<file path="src/rtl/text_term_writer.sv">
// Terminal-style byte-stream writer feeding the character RAM write port.
// Sweeps the buffer with FILL after reset or form-feed, then prints bytes at a wrapping cursor.
module text_term_writer #(
  parameter int         COLS     = 80,
  parameter int         ROWS     = 60,
  parameter int         RAM_SIZE = COLS * ROWS,
  parameter int         ADDR_W   = $clog2(RAM_SIZE),
  parameter int         COL_W    = $clog2(COLS),
  parameter int         ROW_W    = $clog2(ROWS),
  parameter logic [7:0] FILL     = 8'h20
) (
  input  logic              clk,
  input  logic              resetn,
  input  logic [7:0]        in_data,
  input  logic              in_valid,
  output logic              in_ready,
  output logic              write_en,
  output logic [ADDR_W-1:0] waddr,
  output logic [7:0]        din,
  output logic [COL_W-1:0]  cursor_col,
  output logic [ROW_W-1:0]  cursor_row,
  output logic              busy
);

  typedef enum logic {
    CLEAR,
    IDLE
  } state_t;

  localparam logic [COL_W-1:0]  COL_LAST = COL_W'(COLS - 1);
  localparam logic [ROW_W-1:0]  ROW_LAST = ROW_W'(ROWS - 1);
  localparam logic [ADDR_W-1:0] CLR_LAST = ADDR_W'(RAM_SIZE - 1);

  localparam logic [7:0] CH_BS = 8'h08;
  localparam logic [7:0] CH_LF = 8'h0A;
  localparam logic [7:0] CH_FF = 8'h0C;
  localparam logic [7:0] CH_CR = 8'h0D;

  state_t            state, state_d;
  logic [ADDR_W-1:0] clr_cnt, clr_cnt_d;
  logic [COL_W-1:0]  col_d;
  logic [ROW_W-1:0]  row_d;
  logic              we_d;
  logic [ADDR_W-1:0] waddr_d;
  logic [7:0]        din_d;
  logic              accept;
  logic [ADDR_W-1:0] cell_addr;

  // Rows wrap to the top instead of scrolling.
  function automatic logic [ROW_W-1:0] next_row(input logic [ROW_W-1:0] r);
    return (r == ROW_LAST) ? '0 : r + ROW_W'(1);
  endfunction

  assign in_ready  = (state == IDLE);
  assign busy      = (state == CLEAR);
  assign accept    = in_valid && in_ready;
  assign cell_addr = ADDR_W'(cursor_row) * ADDR_W'(COLS) + ADDR_W'(cursor_col);

  always_comb begin
    // NOTE: every output of this block gets a default first, so no path can infer a latch.
    state_d   = state;
    clr_cnt_d = clr_cnt;
    col_d     = cursor_col;
    row_d     = cursor_row;
    we_d      = 1'b0;
    waddr_d   = waddr;
    din_d     = din;

    case (state)
      CLEAR: begin
        we_d      = 1'b1;
        waddr_d   = clr_cnt;
        din_d     = FILL;
        clr_cnt_d = clr_cnt + ADDR_W'(1);
        if (clr_cnt == CLR_LAST) begin
          state_d   = IDLE;
          clr_cnt_d = '0;
          col_d     = '0;
          row_d     = '0;
        end
      end

      IDLE: begin
        if (accept) begin
          if (in_data >= 8'h20 && in_data <= 8'h7E) begin
            we_d    = 1'b1;
            waddr_d = cell_addr;
            din_d   = in_data;
            if (cursor_col == COL_LAST) begin
              col_d = '0;
              row_d = next_row(cursor_row);
            end else begin
              col_d = cursor_col + COL_W'(1);
            end
          end else begin
            case (in_data)
              CH_CR: col_d = '0;
              CH_LF: row_d = next_row(cursor_row);
              CH_BS: if (cursor_col != '0) col_d = cursor_col - COL_W'(1);
              CH_FF: begin
                // Cursor is homed only when the sweep finishes.
                state_d   = CLEAR;
                clr_cnt_d = '0;
              end
              default: ;
            endcase
          end
        end
      end

      default: state_d = CLEAR;
    endcase
  end

  // NOTE: sequential state uses non-blocking assignments so all registers update together.
  always_ff @(posedge clk or negedge resetn) begin
    if (!resetn) begin
      state      <= CLEAR;
      clr_cnt    <= '0;
      cursor_col <= '0;
      cursor_row <= '0;
      write_en   <= 1'b0;
      waddr      <= '0;
      din        <= '0;
    end else begin
      state      <= state_d;
      clr_cnt    <= clr_cnt_d;
      cursor_col <= col_d;
      cursor_row <= row_d;
      write_en   <= we_d;
      waddr      <= waddr_d;
      din        <= din_d;
    end
  end

endmodule

</file>
<file path="config.mk">
export PLATFORM = asap7
export DESIGN_NAME = text_term_writer
export DESIGN_NICKNAME = d
export VERILOG_FILES = /design/src/rtl/text_term_writer.sv
export SDC_FILE = /design/constraint.sdc
export NUM_CORES = 1
export LEC_CHECK = 0
export ABC_AREA = 1
export BUFFER_PORTS_ARGS = -buffer_cell BUFx2_ASAP7_75t_R
export CORE_UTILIZATION = 26
export CORNER = WC
export CTS_BUF_LIST = BUFx8_ASAP7_75t_R
export CTS_CLUSTER_DIAMETER = 40
export CTS_CLUSTER_SIZE = 8
export DETAILED_ROUTE_END_ITERATION = 12
export PLACE_DENSITY = 0.42
export SYNTH_ARGS = -nofsm -noshare
export SYNTH_HDL_FRONTEND = slang
export SYNTH_SLANG_ARGS = --single-unit
</file>
<file path="constraint.sdc">
# times in ps, capacitances in fF
create_clock -name clk -period 1390 [get_ports clk]
set_clock_uncertainty 10 [all_clocks]
set_input_delay 139 -clock clk [delete_from_list [all_inputs] [get_ports clk]]
set_output_delay 139 -clock clk [all_outputs]
set_load 0.5 [all_outputs]
</file>
== Word level (Yosys, flattened, before mapping) ==
Cells that the tools add are included.

* Word-level logic and storage cells: 72
* Register bits: 49
* Bits of input ports: 11

* Mux-type cells: 33
* Bitwise gates (word level): 1
* Magnitude comparators: 2
* Add/subtract/negate cells: 5
* Reductions and logical operators: 7
* Multipliers: 1
* Eq/ne operators: 16

{| class="wikitable"
|+ Operators with widths
! cell !! count
|-
| $mux 13 || 6
|-
| $pmux 13 s2 || 2
|-
| $mux 6 || 6
|-
| $mux 7 || 5
|-
| $eq 8x4->1 const B || 4
|-
| $pmux 7 s2 || 2
|-
| $mux 8 || 2
|-
| $pmux 8 s2 || 1
|-
| $add 13x1->13 const B || 1
|-
| $add 13x7->13 || 1
|-
| $eq 13x13->1 const B || 1
|-
| $pmux 6 s2 || 1
|-
| $mul 6x3->9 const B || 1
|-
| $ge 8x6->1 const B || 1
|-
| $le 8x7->1 const B || 1
|-
| $ne 2x1->1 const B || 4
|-
| $reduce_and 4->1 || 2
|-
| $add 7x1->7 const B || 1
|-
| $eq 7x7->1 const B || 1
|-
| $reduce_bool 7->1 || 1
|-
| $sub 7x1->7 const B || 1
|-
| $add 6x1->6 const B || 1
|-
| $eq 6x6->1 const B || 1
|-
| $mux 1 || 6
|-
| other kinds (10) || 12
|}

== Longest topological paths before layout ==
Gate-level depths: netlist (run 1).

* Word-level depth: 6
* Mapped depth: 12

== Least setup slack after synthesis (run 1) ==
OpenSTA, ideal clock, no wires.

* Path type: flip-flop to flip-flop
* Start: reg cursor_row[1]
* End: reg waddr[10]
* Setup time: 36.5 ps
* Data arrival time: 576.2 ps
* Slack: 767.3 ps
* Data required time: 1343.5 ps
* Cell stages (with the launch flop): 11
* Path through: DFFASRHQNx1 INVx1 NAND2x1 FAx1 INVx1 AOI21x1 AOI21x1 XOR2x2 OAI21x1 AO21x1 NAND2x1

* Word-level cells in the longest chain between the ends: 5

{| class="wikitable"
|+ Ends and longest elaborated chain
! element !! RTL line !! source
|-
| from (decl) || 21 || <nowiki>output logic [ROW_W-1:0] cursor_row,</nowiki>
|-
| from (signal assigned) || 129 || <nowiki>cursor_row <= row_d;</nowiki>
|-
| $mul 6x3->9 || 57 || <nowiki>assign cell_addr = ADDR_W'(cursor_row) * ADDR_W'(COLS) + ADDR_W'(cursor_col);</nowiki>
|-
| $add 13x7->13 || 57 ||
|-
| $mux 13 || 85 || <nowiki>if (in_data >= 8'h20 && in_data <= 8'h7E) begin</nowiki>
|-
| $mux 13 || 84 || <nowiki>if (accept) begin</nowiki>
|-
| $pmux 13 s2 || 69 || <nowiki>case (state)</nowiki>
|-
| to (signal assigned) || 131 || <nowiki>waddr <= waddr_d;</nowiki>
|-
| to (decl) || 18 || <nowiki>output logic [ADDR_W-1:0] waddr,</nowiki>
|}

No other way between the ends. The select of a mux whose other input is x is not followed.
A chain may end at the register's enable or synchronous reset.

== Worst setup path in the final report (run 1) ==
* Start: reg cursor_row[1]
* End: reg waddr[11]

Same word-level chain as after synthesis.

==> results of run 1 <==
==> how the worst max path moves through the flow <==
| stage | to | slack [ps] |
|---|---|---|
| after floorplan | waddr[10] | 767 |
| after global placement | waddr[11] | 729 |
| after detailed placement | waddr[11] | 716 |
| after CTS | waddr[11] | 715 |
| after global routing | waddr[11] | 682 |
| final | waddr[11] | 725 |
==> per-layer routing <==
metal | vias up | wire (um)
M7 | - | 0
M6 | 0 | 0
M4 | 37 | 49
M3 | 114 | 530
M5 | 0 | 36
M2 | 2059 | 478
M1 | 1442 | -
==> kinds of logic after synthesis <==
| group | synth area share, % |
|---|---|
| DFF | 34.4 |
| and+or+nand+nor | 24.8 |
| other | 0.0809 |
| buffers and inverters | 9.82 |
| xor gates and xnor gates | 7.12 |
| AOI/OAI and AO/OA | 22.3 |
| adders and majority gates | 1.51 |
==> metrics by stage <==
stage / hold WS, ps / cells
2_1_floorplan: 70.2 / 464
3_5_place_dp: 77.7 / 603
4_1_cts: 77.6 / 611
5_1_grt: 79.4 / 611
6_report: 75.5 / 611
3_3_place_gp: 77.2 / 603
==> Yosys cell counts (2+ instances only) <==
master and instances:
AO22x1 14, AO32x1 3, NOR2x2 7, DFFASRHQNx1 49, OR3x1 10, NAND2x1 35
AND2x2 9, XOR2x2 23, BUFx6f 2, AND2x4 2, OR4x1 7, OAI21x1 32
OA21x2 5, AND3x1 5, BUFx3 2, AOI21x1 16, INVx3 2, AO21x1 26
INVx1 66, AND3x4 2, AO21x2 2, NAND2x2 6, FAx1 4, NAND3x1 3
BUFx2 12, INVx2 8, NOR2x1 48, AOI22x1 6
==> final cells by class <==
cell class	count	share of cell area (%)
clock buffers	5	1.40
clock inverters	3	0.420
inverters	78	5.93
multi-input cells	271	48.3
flip-flops and latches	49	29.8
well taps	106	4.95
tie cells	49	3.43
repair buffers	50	5.84
==> placed cells by master (no fill, tap or decap), types with 7 or more instances in the layout <==
cell | netlist | final
AND2x2 | 9 | 9
INVx1 | 66 | 66
INVx2 | 8 | 9
AO22x1 | 14 | 14
NOR2x1 | 48 | 48
NOR2x2 | 7 | 7
NAND2x1 | 35 | 35
DFFASRHQNx1 | 49 | 49
OR4x1 | 7 | 7
TIEHIx1 | 1 | 49
AOI21x1 | 16 | 16
XOR2x2 | 23 | 23
OR3x1 | 10 | 10
BUFx2 | 12 | 50
OAI21x1 | 32 | 32
AO21x1 | 26 | 26
==> power groups by stage <==
stage | combinational [mW] | clock [mW] | sequential, mW
floorplan | 0.0105 | 0 | 0.0235
global placement | 0.0122 | 0 | 0.0242
detailed placement | 0.0122 | 0 | 0.0242
CTS | 0.0122 | 0.0236 | 0.0237
global route | 0.0129 | 0.0245 | 0.0237
finish | 0.0121 | 0.0227 | 0.0236
==> sequential cells by signal (all words and copies together), names as in the netlist <==
signal and flops:
clr_cnt 13, cursor_col 7, waddr 13, in_ready 1
write_en 1, cursor_row 6, din 8
==> key figures, run 1 <==
Placed design
  – Place WS: 716 ps
  – Port Buf Inserts: 47
  – Detailed Place HPWL: 863 um
  – Placed instance area: 61.3 um2
  – Gpl congestion: 0.514

GRT
  – GR Layer Usage M2: 12.0%
  – Largest net degree at the start of global routing: 30
  – M4 Track Usage GR: 1.51%
  – Grt ovf: 0
  – M3 Use GR: 10.1%
  – Vias in the first global route: 3435
  – First-pass GRT wire length: 1730 um
  – Busiest grt layer: M2
  – Aggregate global-route resource usage: 5.09%

Clock tree
  – Hold Buf Count CTS: 0
  – Root buf cell: BUFx8
  – Postcts setup bufs: 0
  – Clock Tree Buf Depth: 2
  – Worst-path clk slew: 30 ps
  – Worst skew pair latency: 72 ps
  – H-Tree Depth: 2
  – Clock sink total: 49
  – CTS tree: built
  – PostCTS Resize Cnt: 0
  – CTS Buf Count: 5

Final layout
  – Layout area overhead: 15.5%
  – Register Area: 18.6 um2
  – Layout cell share with drive strength beyond 1: 25.5%
  – Multi-input logic area: 30.1 um2
  – Layout Nets: 519
  – Final Instance Area: 62.4 um2
  – Fillers: 1042
  – Ant diodes: 0
  – Utilization after layout: 30.4%

Timing
  – Normalized max-slew margin: 37.4%
  – Min Tclk post-route: 665 ps
  – Fmax: 1.50 GHz
  – Unrepaired setup endpoints after global routing: no
  – Final Max Tran Viols: 0
  – Fin crit share: 47.8%
  – Final TNS setup: 0 ps
  – Slew @ Worst Pin: 200 ps
  – Final Hold Fails: 0
  – # setup viols final: 0
  – Final worst slack: 725 ps

Routing
  – DR WL/cell: 1.79 um
  – Vias per inst: 5.98
  – DR iter-0 viols: 47
  – Routed vias: 3652
  – Routed Wire Length: 1090 um
  – First-pass DRT Iterations: 4
  – Remaining DRCs: 0
  – DRT antenna net count: 0

Synthesis
  – Share of the synthesized area in the top cell type: 34.4%
  – Synth warn: 1
  – Cell area after synthesis: 54.0 um2
  – Synth Area per Inst: 0.130 um2
  – Share of flip-flops with an asynchronous set or reset: 100%
  – Mapped Cells: 416
  – Library cells used by synthesis: 38
  – Top_reg_cell synth: DFFASRHQNx1
  – Top area cells in the synthesized netlist: DFFASRHQNx1, NOR2x1, OAI21x1
  – Post-synth top area cell: DFFASRHQNx1
  – Yosys reg bits: 49
  – Sequential-to-total area share from yosys stat: 34.4%

Power
  – PwrDens: 936 nW/um2
  – Tot Pwr: 0.0584 mW
  – Clock Power Share: 38.9%
  – P_int: 0.0373 mW
  – Sw Ratio: 35.1%
  – Leak: 678 nW
  – Max VDD drop: 393 uV
  – Power share of the combinational group: 20.7%
  – Net Switching: 0.0205 mW
  – Reg power frac: 40.4%

Critical path
  – Worst-path fanout max: 8
  – Critical Path Start: cursor_row[1]
  – WS Path Type: reg -> reg
  – Startpoint Class: flop
  – R2R setup slack: 725 ps
  – Arr. time, crit path: 697 ps
  – Worst endpoint required time: 1423 ps
  – Max stage delay cell, worst path: FAx1
  – Critical path depth in cells: 11
  – CP Cell Sequence: INVx1, NAND2x1, FAx1, INVx1, NAND3x1, AOI21x1, OAI21x1, AOI21x1, NAND2x1, AOI21x1, OAI21x1
  – R2R Path End: waddr[11]
  – Buf/Inv on CP: 2
  – Cell family with most CP delay: compound AO/OA/AOI/OAI gates
  – Crit-path most repeated cell: AOI21x1
  – Worst R2R Path Depth: 11
  – Crit-path max cell delay: 126 ps
  – Crit. End Element: flop
  – R2r startpoint: cursor_row[1]

Outcome
  – Status: finished clean

Hold path
  – HP Class: in -> async

Floorplanning
  – Die Wd: 16.4 um
  – Full die area: 270 um2
  – Die height: 16.4 um
  – Rows: 53
  – Starting Density: 26.3%
  – Core region area: 206 um2
  – I/O Pins: 48

Job
  – Max-cap violations: 0
(Power assumes the default switching activity.)
==> run 2, diff against run 1 <==
- clock period: 1390 -> 650 ps (I/O delays scaled with it)
==> run 2 against run 1 <==
Compared with the run above:
- core utilization increased by 0.28 points
- highest routed layer unchanged
- flip-flop and latch count unchanged
- critical endpoint unchanged
- non-clock buffer count increased by 8
- setup slack got worse by 610 ps
- design area increased by 0.93%
- largest power group unchanged
- first-iteration DRC count increased by 140%
==> key figures, run 2 (synthesis gave the netlist of run 1 again) <==
GRT
  – Vias in the first global route: 3600
  – Aggregate global-route resource usage: 5.38%
  – Largest net degree at the start of global routing: 33
  – First-pass GRT wire length: 1830 um
  – Grt ovf: 0

Critical path
  – Max stage delay cell, worst path: DFFASRHQNx1
  – Arr. time, crit path: 565 ps
  – R2r startpoint: cursor_row[0]
  – Cell family with most CP delay: compound AO/OA/AOI/OAI gates
  – Buf/Inv on CP: 1
  – CP Cell Sequence: BUFx2, NOR2x1, FAx1, NOR2x1, OAI21x1, AOI21x1, OAI21x1, AOI21x1, NAND2x1, AOI21x1, OAI21x1
  – Worst-path fanout max: 7
  – WS Path Type: reg -> reg
  – Startpoint Class: flop
  – Crit. End Element: flop
  – Critical Path Start: cursor_row[0]
  – Worst endpoint required time: 682 ps
  – Crit-path max cell delay: 101 ps

Clock tree
  – Worst skew pair latency: 72 ps
  – PostCTS Resize Cnt: 0
  – Worst-path clk slew: 29 ps
  – Clock Tree Buf Depth: 2
  – Clock sink total: 49
  – Root buf cell: BUFx8
  – H-Tree Depth: 2
  – CTS tree: built
  – Hold Buf Count CTS: 0
  – Postcts setup bufs: 0
  – CTS Buf Count: 5

Floorplanning
  – Rows: 53
  – Starting Density: 26.3%
  – Full die area: 270 um2
  – Core region area: 206 um2
  – I/O Pins: 48
  – Die height: 16.4 um
  – Die Wd: 16.4 um

Final layout
  – Largest registers: clr_cnt x13, waddr x13, din x8
  – Ant diodes: 0
  – Leading cell types in the layout, fill and taps excluded: INVx1, BUFx2, DFFASRHQNx1, TIEHIx1, NOR2x1
  – Utilization after layout: 30.6%
  – Layout area overhead: 16.6%
  – Layout cell share with drive strength beyond 1: 26.7%
  – Layout Nets: 527
  – Most common cell after layout, fill and taps aside: INVx1

Timing
  – # setup viols final: 0
  – Fin crit share: 82.1%
  – Final Max Tran Viols: 0
  – Final Hold Fails: 0
  – Normalized max-slew margin: 26.9%
  – Final TNS setup: 0 ps
  – Min Tclk post-route: 534 ps
  – Fmax: 1.87 GHz
  – Slew @ Worst Pin: 234 ps
  – Unrepaired setup endpoints after global routing: no

Placed design
  – Port Buf Inserts: 47
  – Detailed Place HPWL: 881 um
  – Gpl congestion: 0.505

Routing
  – DR iter-0 viols: 113
  – DRT antenna net count: 0
  – Vias per inst: 5.98
  – Routed vias: 3699
  – Remaining DRCs: 0
  – Routed Wire Length: 1130 um
  – M4 WL: 59 um
  – DR WL/cell: 1.82 um
  – M3 wire len: 560 um
  – Wl on M2: 466 um
  – First-pass DRT Iterations: 2

Job
  – Max-cap violations: 0

Power
  – Max VDD drop: 1060 uV
  – PwrDens: 1990 nW/um2
  – Leak: 688 nW
  – Tot Pwr: 0.125 mW

Hold path
  – Hold Crit Start: in_data[4]
  – HP Class: in -> reg

Outcome
  – Status: finished clean
-- run 2: changes by cell type in the layout (fill, tap and decap cells not counted), sizes merged --
cell / change
BUF: +8
-- run 2: report_power, final --
group / leakage (nW) / internal [mW] / total (mW) / switching [mW]
logic: 559 / 0.0105 / 0.0271 / 0.0160
registers: 108 / 0.0473 / 0.0494 / 0.00201
clock network: 20.7 / 0.0225 / 0.0487 / 0.0262
-- run 2: cell type report --
type                    count  area [um2]
repair buffers             58        4.23
inverters                  78        3.70
clock inverters             3       0.262
flip-flops and latches     49        18.6
multi-input cells         271        30.1
clock buffers               5       0.875
well taps                 106        3.09
tie cells                  49        2.14
fillers                  1020         143
-- run 2: worst paths after layout --
kind,end,slack [ps],depth (start not counted)
setup / recovery,waddr[11],116,11
hold / removal,din[4],17,2
setup reg to reg,waddr[11],116,11
hold reg to reg,din[7],77,1
max in group asynchronous,cursor_col[4],432,2
min in group asynchronous,write_en,20,1
-- run 2: through the flow --
stage,instance area (um2),instances,worst slack [ps],hold slack [ps]
floorplan,56.1,464,27.3,26.8
global placement,61.9,611,117,77.1
detailed placement,61.9,611,110,77.0
CTS,63.0,619,107,13.7
global route,63.0,619,77.4,13.8
finish,63.0,619,116,17.1
-- run 2: layer usage --
layer | global-route usage (%) | share of wire (%) | up-vias
M7 | 0 | 0 | -
M6 | 0 | 0 | 0
M5 | 1.36 | 3.4 | 0
M4 | 1.67 | 5.2 | 38
M3 | 10.9 | 50 | 114
M2 | 12.3 | 41 | 2088
M1 | - | - | 1459
